`src/rtl/al_accel_pkg.sv`:
```
// Shared constants and types for the 2x2 pooling stream accelerator.
package al_accel_pkg;

  // Pooling mode encoding carried on cfg_mode.
  localparam logic POOL_MAX = 1'b0;
  localparam logic POOL_AVG = 1'b1;

  // Frame sequencing states.
  typedef enum logic [1:0] {
    ST_IDLE  = 2'd0,
    ST_RUN   = 2'd1,
    ST_DRAIN = 2'd2
  } state_t;

endpackage

```
`src/rtl/al_accel_pool_cmp2.sv`:
```
// Two-operand pooling combiner: signed max, or full-precision sum.
// The result is one bit wider than the operands so a sum never overflows.
module al_accel_pool_cmp2
  import al_accel_pkg::*;
#(
  parameter int W = 8
) (
  input  logic                mode,
  input  logic signed [W-1:0] a,
  input  logic signed [W-1:0] b,
  output logic signed [W:0]   y
);

  // Select the larger operand (sign-extended) or add both operands.
  always_comb begin
    y = '0;
    if (mode == POOL_MAX) begin
      y = (a > b) ? {a[W-1], a} : {b[W-1], b};
    end else begin
      y = {a[W-1], a} + {b[W-1], b};
    end
  end

endmodule

```
`src/rtl/al_accel_pool_stream.sv`:
```
// Streaming 2x2 max/average pooling over a raster-order pixel stream.
// Row pairs are folded with a half-width line buffer: even rows store the
// horizontal pair result, odd rows combine it with the stored value.
//
// Handshake: a beat transfers on a rising clk edge when valid & ready are both
// high; a producer holds valid and data stable until that edge. in_ready is
// only offered while the output register is free or draining this cycle, so
// no skid storage is needed.
module al_accel_pool_stream
  import al_accel_pkg::*;
#(
  parameter int DATA_W   = 8,
  parameter int MAX_COLS = 32,
  parameter int MAX_ROWS = 32
) (
  input  logic                              clk,
  input  logic                              resetn,
  input  logic                              enb,
  input  logic                              start,
  input  logic [$clog2(MAX_COLS+1)-1:0]     cfg_cols,
  input  logic [$clog2(MAX_ROWS+1)-1:0]     cfg_rows,
  input  logic                              cfg_mode,
  input  logic                              in_valid,
  output logic                              in_ready,
  input  logic [DATA_W-1:0]                 in_data,
  output logic                              out_valid,
  input  logic                              out_ready,
  output logic [DATA_W-1:0]                 out_data,
  output logic                              busy,
  output logic                              done,
  output state_t                            dbg_state
);

  localparam int CW       = $clog2(MAX_COLS+1);
  localparam int RW       = $clog2(MAX_ROWS+1);
  localparam int LBW      = (MAX_COLS > 2) ? $clog2(MAX_COLS/2) : 1;
  localparam int LB_DEPTH = 1 << LBW;

  state_t                   state, state_nxt;
  logic [CW-1:0]            col, cols_q;
  logic [RW-1:0]            row, rows_q;
  logic                     mode_q;
  logic signed [DATA_W-1:0] pair_q;
  logic signed [DATA_W:0]   line_buf [LB_DEPTH];
  logic signed [DATA_W:0]   pair_res;
  logic signed [DATA_W+1:0] win_res;
  logic [DATA_W-1:0]        win_out;
  logic [LBW-1:0]           lb_idx;
  logic                     accept, col_last, row_last, last_beat, start_ok, emit;

  assign in_ready  = enb & (state == ST_RUN) & ~(out_valid & ~out_ready);
  assign accept    = in_valid & in_ready;
  assign col_last  = (col == cols_q - CW'(1));
  assign row_last  = (row == rows_q - RW'(1));
  assign last_beat = accept & col_last & row_last;
  assign start_ok  = enb & start & (state == ST_IDLE);
  assign emit      = accept & row[0] & col[0];
  assign lb_idx    = col[LBW:1];
  assign busy      = (state != ST_IDLE);
  assign dbg_state = state;
  // Average is the 4-pixel sum shifted right by 2 (floor); max fits as-is.
  assign win_out   = (mode_q == POOL_AVG) ? win_res[DATA_W+1:2] : win_res[DATA_W-1:0];

  al_accel_pool_cmp2 #(.W(DATA_W)) u_pair (
    .mode (mode_q),
    .a    (pair_q),
    .b    (in_data),
    .y    (pair_res)
  );

  al_accel_pool_cmp2 #(.W(DATA_W+1)) u_win (
    .mode (mode_q),
    .a    (line_buf[lb_idx]),
    .b    (pair_res),
    .y    (win_res)
  );

  // Next-state and end-of-frame pulse.
  always_comb begin
    state_nxt = state;
    done      = 1'b0;
    case (state)
      ST_IDLE:  if (start_ok) state_nxt = ST_RUN;
      ST_RUN:   if (last_beat) state_nxt = ST_DRAIN;
      ST_DRAIN: begin
        if (enb && !out_valid) begin
          state_nxt = ST_IDLE;
          done      = 1'b1;
        end
      end
      default:  state_nxt = ST_IDLE;
    endcase
  end

  // State register; enb low freezes the sequencer.
  always_ff @(posedge clk or negedge resetn) begin
    if (!resetn) state <= ST_IDLE;
    else if (enb) state <= state_nxt;
  end

  // Config capture, raster counters and the registered output beat.
  always_ff @(posedge clk or negedge resetn) begin
    if (!resetn) begin
      cols_q    <= '0;
      rows_q    <= '0;
      mode_q    <= POOL_MAX;
      col       <= '0;
      row       <= '0;
      out_valid <= 1'b0;
      out_data  <= '0;
    end else if (enb) begin
      if (start_ok) begin
        cols_q <= cfg_cols;
        rows_q <= cfg_rows;
        mode_q <= cfg_mode;
        col    <= '0;
        row    <= '0;
      end else if (accept) begin
        if (col_last) begin
          col <= '0;
          row <= row_last ? '0 : row + RW'(1);
        end else begin
          col <= col + CW'(1);
        end
      end
      if (emit) begin
        out_valid <= 1'b1;
        out_data  <= win_out;
      end else if (out_ready) begin
        out_valid <= 1'b0;
      end
    end
  end

  // Pair register and line buffer; contents are don't-care until written.
  always_ff @(posedge clk) begin
    if (accept) begin
      if (!col[0]) pair_q <= in_data;
      else if (!row[0]) line_buf[lb_idx] <= pair_res;
    end
  end

endmodule

```
`config.mk`:
```
export PLATFORM = asap7
export DESIGN_NAME = al_accel_pool_stream
export DESIGN_NICKNAME = d
export VERILOG_FILES = /design/src/rtl/al_accel_pkg.sv /design/src/rtl/al_accel_pool_cmp2.sv /design/src/rtl/al_accel_pool_stream.sv
export SDC_FILE = /design/constraint.sdc
export NUM_CORES = 1
export LEC_CHECK = 0
export ABC_CLOCK_PERIOD_IN_PS = 920
export BUFFER_PORTS_ARGS = -buffer_cell BUFx2_ASAP7_75t_R
export CORE_ASPECT_RATIO = 0.7
export CORE_UTILIZATION = 65
export CORNER = BC
export DETAILED_ROUTE_END_ITERATION = 10
export HOLD_SLACK_MARGIN = 10.0
export PLACE_DENSITY = 0.85
export SLEW_MARGIN = 5
export SYNTH_ARGS = -nofsm -noshare
export SYNTH_HDL_FRONTEND = slang
export SYNTH_SLANG_ARGS = --single-unit
```
`constraint.sdc`:
```
# times in ps, capacitances in fF
create_clock -name clk -period 920 [get_ports clk]
set_input_delay 0 -clock clk [delete_from_list [all_inputs] [get_ports clk]]
set_output_delay 0 -clock clk [all_outputs]
set_load 5 [all_outputs]
```
Word level (Yosys, flattened, before mapping):

Memories as Yosys holds them, arrays and structs flattened.
Index checks and enable logic that the tools add are counted.

* flip-flop bits (word level): 44
* memory bits (writable): 144
* word-level logic and storage cells: 76
* memories: 1

Memory list
* line_buf: depth 16, width 9, rd ports 1, clocked after memory_dff 0, wr ports 1, RTL line al_accel_pool_stream.sv:44 `logic signed [DATA_W:0] line_buf [LB_DEPTH];`

* add/subtract/negate cells: 6
* $lt $le $gt $ge: 2
* equal/unequal tests: 7
* mux-type cells: 24
* bitwise gates (word level): 13
* reduce and logical (&&, ||, !) cells: 14

Operators with widths (number)
* 6-bit two-way mux: 7
* 10-bit two-way mux: 2
* 9-bit two-way mux: 2
* 6-bit by 1-bit adder with 6-bit output (second input constant): 2
* 6-bit == test: 2
* 6-bit by 1-bit subtractor with 6-bit output (second input constant): 2
* 9-bit by 9-bit adder with 10-bit output: 1
* 1-bit AND: 10
* 2-bit AND reduction: 5
* 8-bit by 8-bit adder with 9-bit output: 1
* 9-bit greater-than comparator: 1
* 8-bit greater-than comparator: 1
* 1-bit two-way mux: 8
* 8-bit two-way mux: 1
* 2-bit nonzero test: 4
* 2-bit two-way mux: 3
* 2-bit != test (second input constant): 3
* 2-bit case mux with 3 select lines: 1
* 4-bit AND reduction: 1
* 1-bit inverter: 3
* 3-bit AND reduction: 1
* 2-bit by 1-bit == test with 1-bit output (second input constant): 1
* 2-bit == test (second input constant): 1
* 2-bit logical NOT: 1
* other kinds (2): 2

Longest topological paths before layout:

Gate-level depths: netlist of run 1.

* word-level depth: 9
* depth in mapped cells: 22
* depth with buffers taken out: 21

Cells and area by module:

Synthesis of run 1 repeated with hierarchy kept, for this count alone.

* cell total of the unflattened synthesis: 1296
* area, all modules: 160.365 µm²

Modules (own cells, without submodules)
* al_accel_pool_stream: times used 1, cells each 1070, area each 135.725 µm², sequential area each 57.970 µm²
* al_accel_pool_cmp2 (u_win): times used 1, cells each 124, area each 13.457 µm², sequential area each 0.000 µm²
* al_accel_pool_cmp2 (u_pair): times used 1, cells each 102, area each 11.183 µm², sequential area each 0.000 µm²

Worst setup path before layout of run 1:

Ideal clock, no wire load.

* kind: register to register
* from: register pair_q[0]
* to: register out_data[2]
* setup time: 14.7 ps
* arrival time: 446.8 ps
* data required time: 905.3 ps
* path slack: 458.5 ps
* stages on the path, launching flop included: 23
* buffers on the path: 1
* clock period less this slack: 461.5 ps
* path through: DFFHQNx1 -> INVx1 -> AND2x2 -> FAx1 -> MAJx2 -> MAJx2 -> MAJx2 -> NAND2x1 -> OA21x2 -> FAx1 -> FAx1 -> INVx1 -> OAI21x1 -> INVx1 -> XNOR2x2 -> NOR2x1 -> AND3x1 -> AO31x2 -> AND4x1 -> BUFx6f -> OA211x2 -> AO21x1 -> OA22x2

* cells in the longest elaborated chain, start to end: 7
* elaborated cells between the ends (all ways): 9
* classes of those cells: add/sub (2); order compare (2); mux (5)

Ends and longest elaborated chain
* start: declaration: RTL line al_accel_pool_stream.sv:43 `logic signed [DATA_W-1:0] pair_q;`
* start signal: assignment: RTL line al_accel_pool_stream.sv:138 `if (!col[0]) pair_q <= in_data;`
* 8-bit greater-than comparator: RTL line al_accel_pool_cmp2.sv:18 `y = (a > b) ? {a[W-1], a} : {b[W-1], b};`
* 9-bit two-way mux: RTL line al_accel_pool_cmp2.sv:18
* 9-bit two-way mux *: RTL line al_accel_pool_cmp2.sv:17 `if (mode == POOL_MAX) begin`
* 9-bit greater-than comparator: RTL line al_accel_pool_cmp2.sv:18
* 10-bit two-way mux: RTL line al_accel_pool_cmp2.sv:18
* 10-bit two-way mux *: RTL line al_accel_pool_cmp2.sv:17
* 8-bit two-way mux *: RTL line al_accel_pool_stream.sv:62 `assign win_out = (mode_q == POOL_AVG) ? win_res[DATA_W+1:2] : win_res[DATA_W-1:0];`
* end signal: assignment: RTL line al_accel_pool_stream.sv:128 `out_data <= win_out;`
* end: declaration: RTL line al_accel_pool_stream.sv:28 `output logic [DATA_W-1:0] out_data,`

Mark *: on every way between the ends. The rest lies on a longest branch, timed or not.
A chain may end at the register's enable or synchronous reset.

Worst setup path in the final report of run 1:

* from: register col[1]
* to: register out_data[6]

* cells in the longest elaborated chain, start to end: 5
* elaborated cells between the ends (all ways): 6
* classes of those cells: add/sub (1); order compare (1); mux (3); memory (1)

Ends and longest elaborated chain
* start: declaration: RTL line al_accel_pool_stream.sv:40 `logic [CW-1:0] col, cols_q;`
* start signal: assignment: RTL line al_accel_pool_stream.sv:123 `col <= col + CW'(1);`
* memory read 16 x 9 bit *
* 9-bit greater-than comparator: RTL line al_accel_pool_cmp2.sv:18
* 10-bit two-way mux: RTL line al_accel_pool_cmp2.sv:18
* 10-bit two-way mux *: RTL line al_accel_pool_cmp2.sv:17
* 8-bit two-way mux *: RTL line al_accel_pool_stream.sv:62

Marks and branches as above.

==> results of run 1 <==
==> power groups by stage <==
| stage | logic, uW | clock network (uW) | registers, uW |
|---|---|---|---|
| global route | 1130 | 291 | 580 |
| global placement | 1040 | 0 | 582 |
| floorplan | 993 | 0 | 553 |
| detailed placement | 1050 | 0 | 582 |
| finish | 1090 | 283 | 574 |
| CTS | 1080 | 281 | 573 |
==> final cells by class <==
type / count / share of cell area, %
inverters: 119 / 3.00
clock buffers: 26 / 2.99
clock inverters: 6 / 0.418
well taps: 96 / 1.61
multi-input cells: 849 / 50.3
repair buffers: 179 / 7.54
flip-flops and latches: 188 / 33.3
tie cells: 36 / 0.904
==> layer usage <==
layer	vias to the layer above	part of all wire, %	GRT usage [%]
M7	-	0	0
M6	0	0	0
M5	0	2.0	2.67
M4	78	14	4.45
M3	990	46	26.0
M2	6467	37	34.2
M1	4436	-	-
==> sequential cells by signal, indices dropped and copies added (netlist names) <==
| signal | cells |
|---|---|
| col | 6 |
| cols_q | 6 |
| out_valid | 1 |
| mode_q | 1 |
| pair_q | 8 |
| rows_q | 6 |
| out_data | 8 |
| dbg_state | 2 |
| line_buf | 144 |
| row | 6 |
==> cell usage after synthesis, drive strengths merged (7+ instances only) <==
cell | n | area, um^2
NAND2 | 212 | 18.5
OA21 | 154 | 15.7
DFFHQN | 152 | 44.3
INV | 119 | 5.22
BUF | 95 | 7.68
AO21 | 63 | 5.53
NOR2 | 63 | 5.57
OA211 | 59 | 6.88
OR3 | 50 | 4.37
AND3 | 49 | 4.30
DFFASRHQN | 36 | 13.6
OR4 | 25 | 2.55
AND2 | 22 | 1.92
AND4 | 20 | 2.06
XNOR2 | 19 | 3.05
OR2 | 13 | 1.14
XOR2 | 12 | 1.95
MAJ | 10 | 1.31
OAI21 | 9 | 1.05
AOI21 | 7 | 0.816
FA | 7 | 1.43
NOR3 | 7 | 1.12
OAI22 | 7 | 1.02
==> critical path: cells and delay by family, from the launching register on <==
family	cells	cell delay [ps]
buffers and inverters	2	88
and+or+nand+nor	5	101
AOI/OAI and AO/OA	5	133
DFF	1	124
adders and majority gates	5	121
==> per-stage QoR <==
stage | power, uW | hold WS, ps | utilization (%)
floorplan | 1550 | -16.9 | -
global placement | 1620 | 14.7 | 65.6
detailed placement | 1630 | 15.0 | 65.6
CTS | 1930 | 11.6 | 72.2
global route | 2000 | 10.1 | 72.2
finish | 1950 | 11.1 | 72.2
==> path summary, 6_finish.rpt <==
| kind | from | to |
|---|---|---|
| worst min-delay path | start | dbg_state[0] |
| worst max-delay path | col[1] | out_data[6] |
| worst min register to register | line_buf[1][2] | line_buf[1][2] |
| min in group asynchronous | resetn | out_data[2] |
| max in group asynchronous | resetn | col[3] |
| worst max register to register | col[1] | out_data[6] |
==> kinds of logic after synthesis <==
group / after synthesis / synth area share, %
compound gates: 333 / 23.3
xor+xnor: 31 / 3.16
fa+ha+maj: 17 / 1.73
buf+inv: 214 / 8.14
flops: 188 / 36.6
other cells: 1 / 0.0276
simple gates: 468 / 27.1
==> placed cells by master, fill, tap and decap left out, types with 4 or more instances in the layout <==
cell,n
AND2x2,22
OAI22x1,7
BUFx10,16
XOR2x2,10
NOR2x1,62
OA211x2,59
OA21x2,154
NOR3x1,7
AND3x1,48
AO211x2,4
NAND3x1,4
DFFHQNx1,152
AOI22x1,4
AO22x1,4
BUFx2,179
XNOR2x2,19
TIEHIx1,36
DFFASRHQNx1,36
NAND2x1,212
MAJx2,10
OR4x1,25
OR3x1,50
OAI21x1,9
AO31x2,5
FAx1,7
OR2x2,13
AND4x1,19
AO21x1,62
INVx1,118
AO32x1,5
AOI21x1,7
==> timing repair <==
action                    in CTS  in global routing
hold buffers                 137                  0
setup buffers                  0                  0
resized for setup              0                  0
hold endpoints to repair      64                  0
==> impl_metrics.yaml, run 1 <==
floorplan:
  rows: 48
  core_area_um2: 241
  die_area_um2: 311
  fp.dieW_um: 20.7
  pin_count: 41
  initial_core_util_pct: 65.6
  die_h_um: 15.1
worst_setup_path:
  start_kind: "flip-flop"
  cp_common_cell: "MAJx2"
  critical_path_class: "reg2reg"
  cp_slowest_cell: "DFFASRHQNx1"
  end_kind: "flip-flop"
  r2r_setup_slack_ps: 324
  cp_cell_sequence: "INVx2 -> OA211x2 -> OR3x1 -> AND4x1 -> AND2x2 -> AO31x2 -> AND3x1 -> OA31x2 -> MAJx2 -> MAJx2 -> MAJx2 -> INVx1 -> FAx1 -> FAx1 -> AND3x1 -> AOI21x1 -> OA21x2"
  critical-path-max-stage-delay_ps: 124
  worstRegToRegCells: 17
  worstPathArrival_ps: 647
  cp_max_fo: 41
  required_ps: 971
final_layout:
  fin_area_um2: 174
  multi_input_area_um2: 87.6
  fill_cells: 1083
  area_growth_pct: 9.92
  seqCellArea_um2: 58.0
  drive_above_1_share_pct: 37.1
  layout.nets: 1424
  final_cells: 1499
  n_antenna_cell: 0
sta:
  fin_skew_ps: 6.47
  finalHoldViolations: 0
  fin_ws_ps: 324
  slew_violations: 0
  slew_headroom_pct: 31.0
  fin_crit_ps: 596
  max_clock_freq_mhz: 1680
  finalSetupViolCount: 0
  min_period_over_period_pct: 64.8
  rsz0062_at_grt: "no"
  fin_tns_setup_ps: 0
  worst_pin_slew_ps: 221
global_route:
  grt_overflow: 0
  grt_pass1_wl_um: 5460
  grt_pass1_vias: 10400
  grt_max_degree: 65
  grtUsageTotal_pct: 13.8
drt:
  viasPerCell: 7.99
  m4_length_um: 515
  routedWlPerCell_um: 2.38
  wl_um: 3570
  drtPass1Iterations: 4
  vias: 12000
  drt-initial-drc-count: 386
  drc: 0
  wl_m2_um: 1320
  wl_m3_um: 1660
  final_antenna_net_count: 0
yosys:
  syn_area_um2: 158
  synthArstFlopShare_pct: 19.1
  synthFlopType: "DFFHQNx1"
  ys_warn_count: 1
  ys_seq_area_share_pct: 36.6
  avgSynthCellArea_um2: 0.127
  ys_seq_elements: 188
  ys_types: 47
  syn_inst: 1252
clock_tree:
  cts.sinks: 188
  ctsHtreeMaxLevel: 4
  clk_latency_ps: 67
  clockBufferDepth: 2
  cts_buffers: 17
  cts_tree: "done"
  root_buffer: "BUFx4"
  path_clk_slew_ps: 16
placement:
  place.gp.congestion: 0.597
  place_area_um2: 158
  dp_cells: 1330
  pre_cts_slack_ps: 339
  port_buffers: 40
  dp_hpwl_um: 2180
pwr:
  p_sw_uw: 773
  combPwrFrac_pct: 56.1
  power_density_mw_per_mm2: 11200
  p_leak_uw: 0.111
  worst_ir_drop_vdd_v: 0.00527
  p_sw_share_pct: 39.6
  p_clk_share_pct: 14.5
  p_seq_share_pct: 29.4
  p_int_uw: 1180
worst_hold_path:
  hold_depth: 7
  min_path_type: "in2reg"
job:
  cap_violations: 0
status:
  status: "complete, no violations"
(Power assumes the default switching activity.)
==> run 2: changes to the inputs <==
--- a/config.mk
+++ b/config.mk
@@ -5,14 +5,14 @@
 export SDC_FILE = /design/constraint.sdc
 export NUM_CORES = 1
 export LEC_CHECK = 0
-export ABC_CLOCK_PERIOD_IN_PS = 920
+export ABC_CLOCK_PERIOD_IN_PS = 610
 export BUFFER_PORTS_ARGS = -buffer_cell BUFx2_ASAP7_75t_R
 export CORE_ASPECT_RATIO = 0.7
-export CORE_UTILIZATION = 65
+export CORE_UTILIZATION = 63
 export CORNER = BC
 export DETAILED_ROUTE_END_ITERATION = 10
 export HOLD_SLACK_MARGIN = 10.0
-export PLACE_DENSITY = 0.85
+export PLACE_DENSITY = 0.83
 export SLEW_MARGIN = 5
 export SYNTH_ARGS = -nofsm -noshare
 export SYNTH_HDL_FRONTEND = slang
==> constraint.sdc (replaced) <==
# times in ps, capacitances in fF
create_clock -name clk -period 610 [get_ports clk]
set_input_delay 0 -clock clk [delete_from_list [all_inputs] [get_ports clk]]
set_output_delay 0 -clock clk [all_outputs]
set_load 5 [all_outputs]
==> run 2 against run 1 <==
  * Via count rose by 2.7%
  * Critical endpoint is now out_data[3]
  * Sequential power up 48%
  * Hold slack got worse by 1.9 ps
  * Highest routed layer unchanged
  * Critical path depth up 4
  * Design area hardly changed
  * Largest cell class unchanged
  * Clock-buffer cell count decreased by 1
  * Clock skew up 0.72 ps
  * Maximum frequency up 12%
  * Sequential share of layout area about the same
  * First-iteration DRC count shrank 2.8%
  * Die area grew 2.8%
==> impl_metrics.yaml, run 2 (synthesis gave the netlist of run 1 again) <==
sta:
  fin_crit_ps: 532
  rsz0062_at_grt: "no"
  slew_violations: 0
  fin_skew_ps: 7.19
  worst_pin_slew_ps: 219
  finalHoldViolations: 0
  fin_tns_setup_ps: 0
  max_clock_freq_mhz: 1880
  finalSetupViolCount: 0
  min_period_over_period_pct: 87.3
  slew_headroom_pct: 31.6
  fin_ws_ps: 77.6
  fin_hold_ws_ps: 9.16
final_layout:
  fill_cells: 1120
  drive_above_1_share_pct: 37.5
  largestRegisters: "line_buf x144, out_data x8, pair_q x8"
  fin_area_um2: 174
  regMostFlops: "line_buf"
  layout.nets: 1434
  final_cell_mix: "NAND2x1, BUFx2, OA21x2"
  final_common_cell: "NAND2x1"
  n_antenna_cell: 0
  area_growth_pct: 9.91
  largest_reg_flops: 144
drt:
  final_antenna_net_count: 0
  routedWlPerCell_um: 2.39
  drt-initial-drc-count: 375
  drtPass1Iterations: 4
  vias: 12300
  wl_um: 3610
  drc: 0
  viasPerCell: 8.15
job:
  cap_violations: 0
worst_setup_path:
  r2r_setup_slack_ps: 78
  end_kind: "flip-flop"
  required_ps: 670
  r2r_start: "pair_q[0]"
  start_kind: "flip-flop"
  cp_max_fo: 18
  critical_path_class: "reg2reg"
  worstPathArrival_ps: 593
  r2r-end: "out_data[3]"
  worstRegToRegCells: 21
global_route:
  grt_pass1_vias: 10500
  grtUsageTotal_pct: 13.8
  grt_max_degree: 57
  grt_overflow: 0
  grt_pass1_wl_um: 5580
placement:
  place.gp.congestion: 0.610
  place_area_um2: 159
  pre_cts_slack_ps: 88.8
  dp_hpwl_um: 2180
  port_buffers: 40
floorplan:
  rows: 48
  die_h_um: 15.3
  core_area_um2: 245
  fp.dieW_um: 21.0
  die_area_um2: 320
  initial_core_util_pct: 64.7
  pin_count: 41
pwr:
  p_total_uw: 2900
  power_density_mw_per_mm2: 16700
  p_sw_share_pct: 40.0
  p_sw_uw: 1160
  worst_ir_drop_vdd_v: 0.00808
  p_int_uw: 1740
  combPwrFrac_pct: 57.4
  p_clk_share_pct: 13.3
  p_leak_uw: 0.111
  p_seq_share_pct: 29.2
clock_tree:
  cts_buffers: 17
  clockBufferDepth: 2
  cts_tree: "done"
  root_buffer: "BUFx4"
  ctsHtreeMaxLevel: 4
  path_clk_slew_ps: 18
  clk_latency_ps: 67
  cts.sinks: 188
worst_hold_path:
  min_path_type: "in2async"
status:
  status: "complete, no violations"
-- run 2: cell count changes in the layout (fill, tap and decap cells not counted), sizes merged --
cell	previous run	this run
BUF	205	214
INV	124	126
CKINVDC	1	0
-- run 2: worst max-delay path by stage --
stage               cells after the start      start  slack, ps           to
finish                                 21  pair_q[0]         78  out_data[3]
global route                           21  pair_q[0]         62  out_data[5]
CTS                                    21  pair_q[0]         84  out_data[5]
detailed placement                     21  pair_q[0]         89  out_data[5]
global placement                       21  pair_q[0]         94  out_data[5]
floorplan                              22  pair_q[0]        149  out_data[2]
-- run 2: final cells by class --
| class | instances | area (um^2) | share of cell area [%] |
|---|---|---|---|
| clock buffer | 25 | 4.46 | 2.56 |
| clock inverter | 7 | 0.627 | 0.360 |
| inverter | 119 | 5.22 | 3.00 |
| multi-input combinational | 849 | 87.6 | 50.3 |
| sequential | 188 | 58.0 | 33.3 |
| tap | 96 | 2.80 | 1.61 |
| tie | 36 | 1.57 | 0.904 |
| timing repair buffer | 189 | 14.0 | 8.02 |
-- run 2: layer usage --
layer | global-route usage, % | wire length (um) | share of wire, % | up-vias
M5 | 2.37 | 62 | 1.7 | 0
M3 | 26.3 | 1670 | 46 | 1129
M6 | 0 | 0 | 0 | 0
M7 | 0 | 0 | 0 | -
M4 | 3.55 | 563 | 16 | 75
M2 | 35.3 | 1310 | 36 | 6637
M1 | - | - | - | 4457
-- run 2: power groups by stage --
stage	Clock (uW)	Combinational (uW)	Sequential, uW
3_3_place_gp	0	1590	861
3_5_place_dp	0	1600	861
6_report	386	1670	849
4_1_cts	384	1640	846
5_1_grt	400	1720	857
2_1_floorplan	0	1500	834
-- run 2: stage by stage --
step                      utilization (%)  cells
after floorplan                         -   1287
after global placement               64.9   1337
after detailed placement             64.9   1337
after CTS                            71.1   1507
after global routing                 71.1   1509
final                                71.1   1509
-- run 2: worst max-delay path, cell delays in order (launching register included) --
cell and delay (ps):
DFFHQNx1 42, INVx1 18, AND2x2 20, FAx1 19
MAJx2 25, MAJx2 24, MAJx2 22, NAND2x1 8
OA21x2 18, FAx1 17, FAx1 36, INVx1 11
OAI21x1 35, INVx1 34, XNOR2x2 33, NOR2x1 10
AND3x1 20, AO31x2 18, AND4x1 47, NOR2x2 25
AO21x1 19, OA211x2 22
-- run 2: repair_timing --
item | CTS | global route
resized for setup | 0 | 0
endpoints found under the hold margin | 64 | 2
setup buffers | 0 | 0
endpoints found under the setup margin | 0 | 0
hold buffers | 138 | 2
==> run 3: changes to the inputs <==
--- a/config.mk
+++ b/config.mk
@@ -5,14 +5,16 @@
 export SDC_FILE = /design/constraint.sdc
 export NUM_CORES = 1
 export LEC_CHECK = 0
+export ABC_AREA = 1
 export ABC_CLOCK_PERIOD_IN_PS = 610
 export BUFFER_PORTS_ARGS = -buffer_cell BUFx2_ASAP7_75t_R
+export CAP_MARGIN = 10
 export CORE_ASPECT_RATIO = 0.7
-export CORE_UTILIZATION = 63
+export CORE_UTILIZATION = 62
 export CORNER = BC
 export DETAILED_ROUTE_END_ITERATION = 10
 export HOLD_SLACK_MARGIN = 10.0
-export PLACE_DENSITY = 0.83
+export PLACE_DENSITY = 0.82
 export SLEW_MARGIN = 5
 export SYNTH_ARGS = -nofsm -noshare
 export SYNTH_HDL_FRONTEND = slang
==> run 3 against run 2 <==
  * Via count fell by 7.6%
  * Register-to-register slack improved by 13 ps
  * Clock skew fell by 1.8 ps
  * Critical endpoint is now out_data[6]
  * Largest cell class unchanged
  * Largest power group unchanged
  * Highest routed layer unchanged
==> impl_metrics.yaml, run 3 <==
status:
  status: "complete, no violations"
final_layout:
  final_common_cell: "NOR2x1"
  largestRegisters: "line_buf x144, out_data x8, pair_q x8"
  layout.nets: 1454
  n_antenna_cell: 0
  drive_above_1_share_pct: 26.8
  largest_reg_flops: 144
  final_cell_mix: "NOR2x1, AO21x1, BUFx2"
  regMostFlops: "line_buf"
  fill_cells: 1160
  area_growth_pct: 12.3
job:
  cap_violations: 0
placement:
  dp_hpwl_um: 2050
  port_buffers: 40
  place.gp.congestion: 0.587
  pre_cts_slack_ps: 109
global_route:
  grt_pass1_wl_um: 5290
  grtUsageTotal_pct: 13.1
  grt_pass1_vias: 10200
  grt_max_degree: 37
  grt_overflow: 0
clock_tree:
  cts.sinks: 188
  cts_buffers: 17
  clk_latency_ps: 67
  cts_resized: 0
  root_buffer: "BUFx4"
  path_clk_slew_ps: 16
  cts_tree: "done"
  cts_hold_buf: 141
  postCtsSetupBuffers: 0
  clockBufferDepth: 2
  ctsHtreeMaxLevel: 4
drt:
  wl_m3_um: 1580
  top_layer_used: "M5"
  drt-initial-drc-count: 270
  drtPass1Iterations: 4
  drc: 0
  routedWlPerCell_um: 2.19
  m4_length_um: 395
  wl_m2_um: 1310
  final_antenna_net_count: 0
  vias: 11400
  wl_um: 3350
  viasPerCell: 7.43
worst_hold_path:
  min_path_type: "in2async"
floorplan:
  fp.dieW_um: 20.9
  die_h_um: 15.2
  pin_count: 41
  initial_core_util_pct: 63.6
  die_area_um2: 319
  rows: 48
  core_area_um2: 244
yosys:
  ys_top_cells_by_area: "DFFHQNx1, NOR2x1, AO21x1"
  ys_warn_count: 1
  ys_types: 43
  synth_largest_area_cell: "DFFHQNx1"
  synth_top_area_share_pct: 28.5
  synth_most_common_cell: "NOR2x1"
  syn_inst: 1245
  ys_seq_elements: 188
  ys_seq_area_share_pct: 37.3
  synth_common_cells: "NOR2x1, AO21x1, DFFHQNx1, INVx1, NAND2x1"
  avgSynthCellArea_um2: 0.125
  synthFlopType: "DFFHQNx1"
  syn_area_um2: 155
  synthArstFlopShare_pct: 19.1
worst_setup_path:
  worstPathArrival_ps: 570
  end_kind: "flip-flop"
  critical_path_class: "reg2reg"
  required_ps: 660
  cp_max_fo: 32
  cp_num_buf_inv: 3
  start_kind: "flip-flop"
  critPathTopFamily: "simple AND/OR/NAND/NOR gates"
  cp_slowest_cell: "DFFASRHQNx1"
  cp_common_cell: "NOR2x1"
  cp_cell_sequence: "NOR2x2 -> INVx4 -> OR2x2 -> AND4x1 -> OA21x2 -> NOR2x1 -> NAND2x1 -> NOR2x1 -> NOR2x1 -> NAND2x1 -> INVx1 -> AOI21x1 -> INVx1 -> OAI21x1 -> OR2x2 -> AO22x1 -> FAx1 -> FAx1 -> OA21x2 -> AOI21x1"
  critical-path-max-stage-delay_ps: 78
pwr:
  p_leak_uw: 0.106
  p_seq_share_pct: 22.7
  power_density_mw_per_mm2: 18300
  combPwrFrac_pct: 62.3
  worst_ir_drop_vdd_v: 0.00923
  p_sw_share_pct: 46.9
  p_clk_share_pct: 15.0
  p_int_uw: 1690
  p_sw_uw: 1500
sta:
  min_period_over_period_pct: 85.2
  fin_tns_setup_ps: 0
  fin_ws_ps: 90.4
  rsz0062_at_grt: "no"
  worst_pin_slew_ps: 212
  finalSetupViolCount: 0
  slew_headroom_pct: 33.7
  fin_skew_ps: 5.35
  finalHoldViolations: 0
  max_clock_freq_mhz: 1920
  fin_crit_ps: 520
  slew_violations: 0
-- run 3: changes by cell type after synthesis, moves of 31 or more --
cell | previous run | this run
OR3x1 | 50 | 1
OA211x2 | 59 | 11
OA21x2 | 154 | 27
NAND2x1 | 212 | 64
NOR2x1 | 62 | 277
AO21x1 | 62 | 186
OAI21x1 | 9 | 40
AOI21x1 | 7 | 59
-- run 3: tightest hold or removal path: stages --
cell,delay (ps)
BUFx2,10
BUFx2,11
BUFx2,11
BUFx2,11
BUFx2,11
BUFx2,48
-- run 3: area by class of cell --
| cell class | count | area, um^2 | share of cell area (%) |
|---|---|---|---|
| tap | 96 | 2.80 | 1.61 |
| timing repair buffer | 187 | 13.7 | 7.87 |
| clock inverter | 3 | 0.262 | 0.151 |
| tie | 36 | 1.57 | 0.903 |
| clock buffer | 29 | 6.36 | 3.65 |
| inverter | 128 | 5.79 | 3.32 |
| multi-input combinational | 862 | 85.9 | 49.3 |
| sequential | 188 | 58.0 | 33.2 |
-- run 3: final timing paths --
path | start | slack, ps | end | depth (start not counted)
hold / removal | resetn | 11 | rows_q[4] | 6
setup reg to reg | col[1] | 90 | out_data[6] | 20
hold reg to reg | line_buf[14][8] | 47 | line_buf[14][8] | 2
setup / recovery | col[1] | 90 | out_data[6] | 20
min in group clk | in_data[4] | 17 | pair_q[4] | 7
max in group asynchronous | resetn | 567 | out_data[4] | 6
-- run 3: kinds of logic after synthesis --
logic type / share of synthesized area (%)
and+or+nand+nor: 27.7
AOI/OAI and AO/OA: 23.2
buffers and inverters: 7.33
DFF: 37.3
xor gates and xnor gates: 3.20
adders and majority gates: 1.26
other: 0.0282
-- run 3: through the flow --
step | total power [uW] | cell area (um^2) | std cells | hold WS (ps) | util, %
after floorplan | 2490 | 157 | 1280 | -16.9 | -
after global placement | 2630 | 157 | 1356 | 14.7 | 64.5
after detailed placement | 2640 | 157 | 1356 | 14.9 | 64.5
after CTS | 3150 | 174 | 1529 | 10.3 | 71.4
after global routing | 3290 | 174 | 1529 | 12.8 | 71.4
final | 3190 | 174 | 1529 | 11.1 | 71.4
-- run 3: layer usage --
metal | global-route usage (%) | up-vias
M1 | - | 4348
M2 | 32.5 | 6173
M3 | 25.1 | 770
M4 | 4.07 | 74
M5 | 2.33 | 0
M6 | 0 | 0
M7 | 0 | -
-- run 3: power by group through the flow --
stage,Combinational (uW),Sequential [uW],Clock (uW)
final,1980,724,478
after detailed placement,1910,735,0
after CTS,1960,720,477
after global routing,2070,729,491
after global placement,1890,734,0
after floorplan,1790,696,0
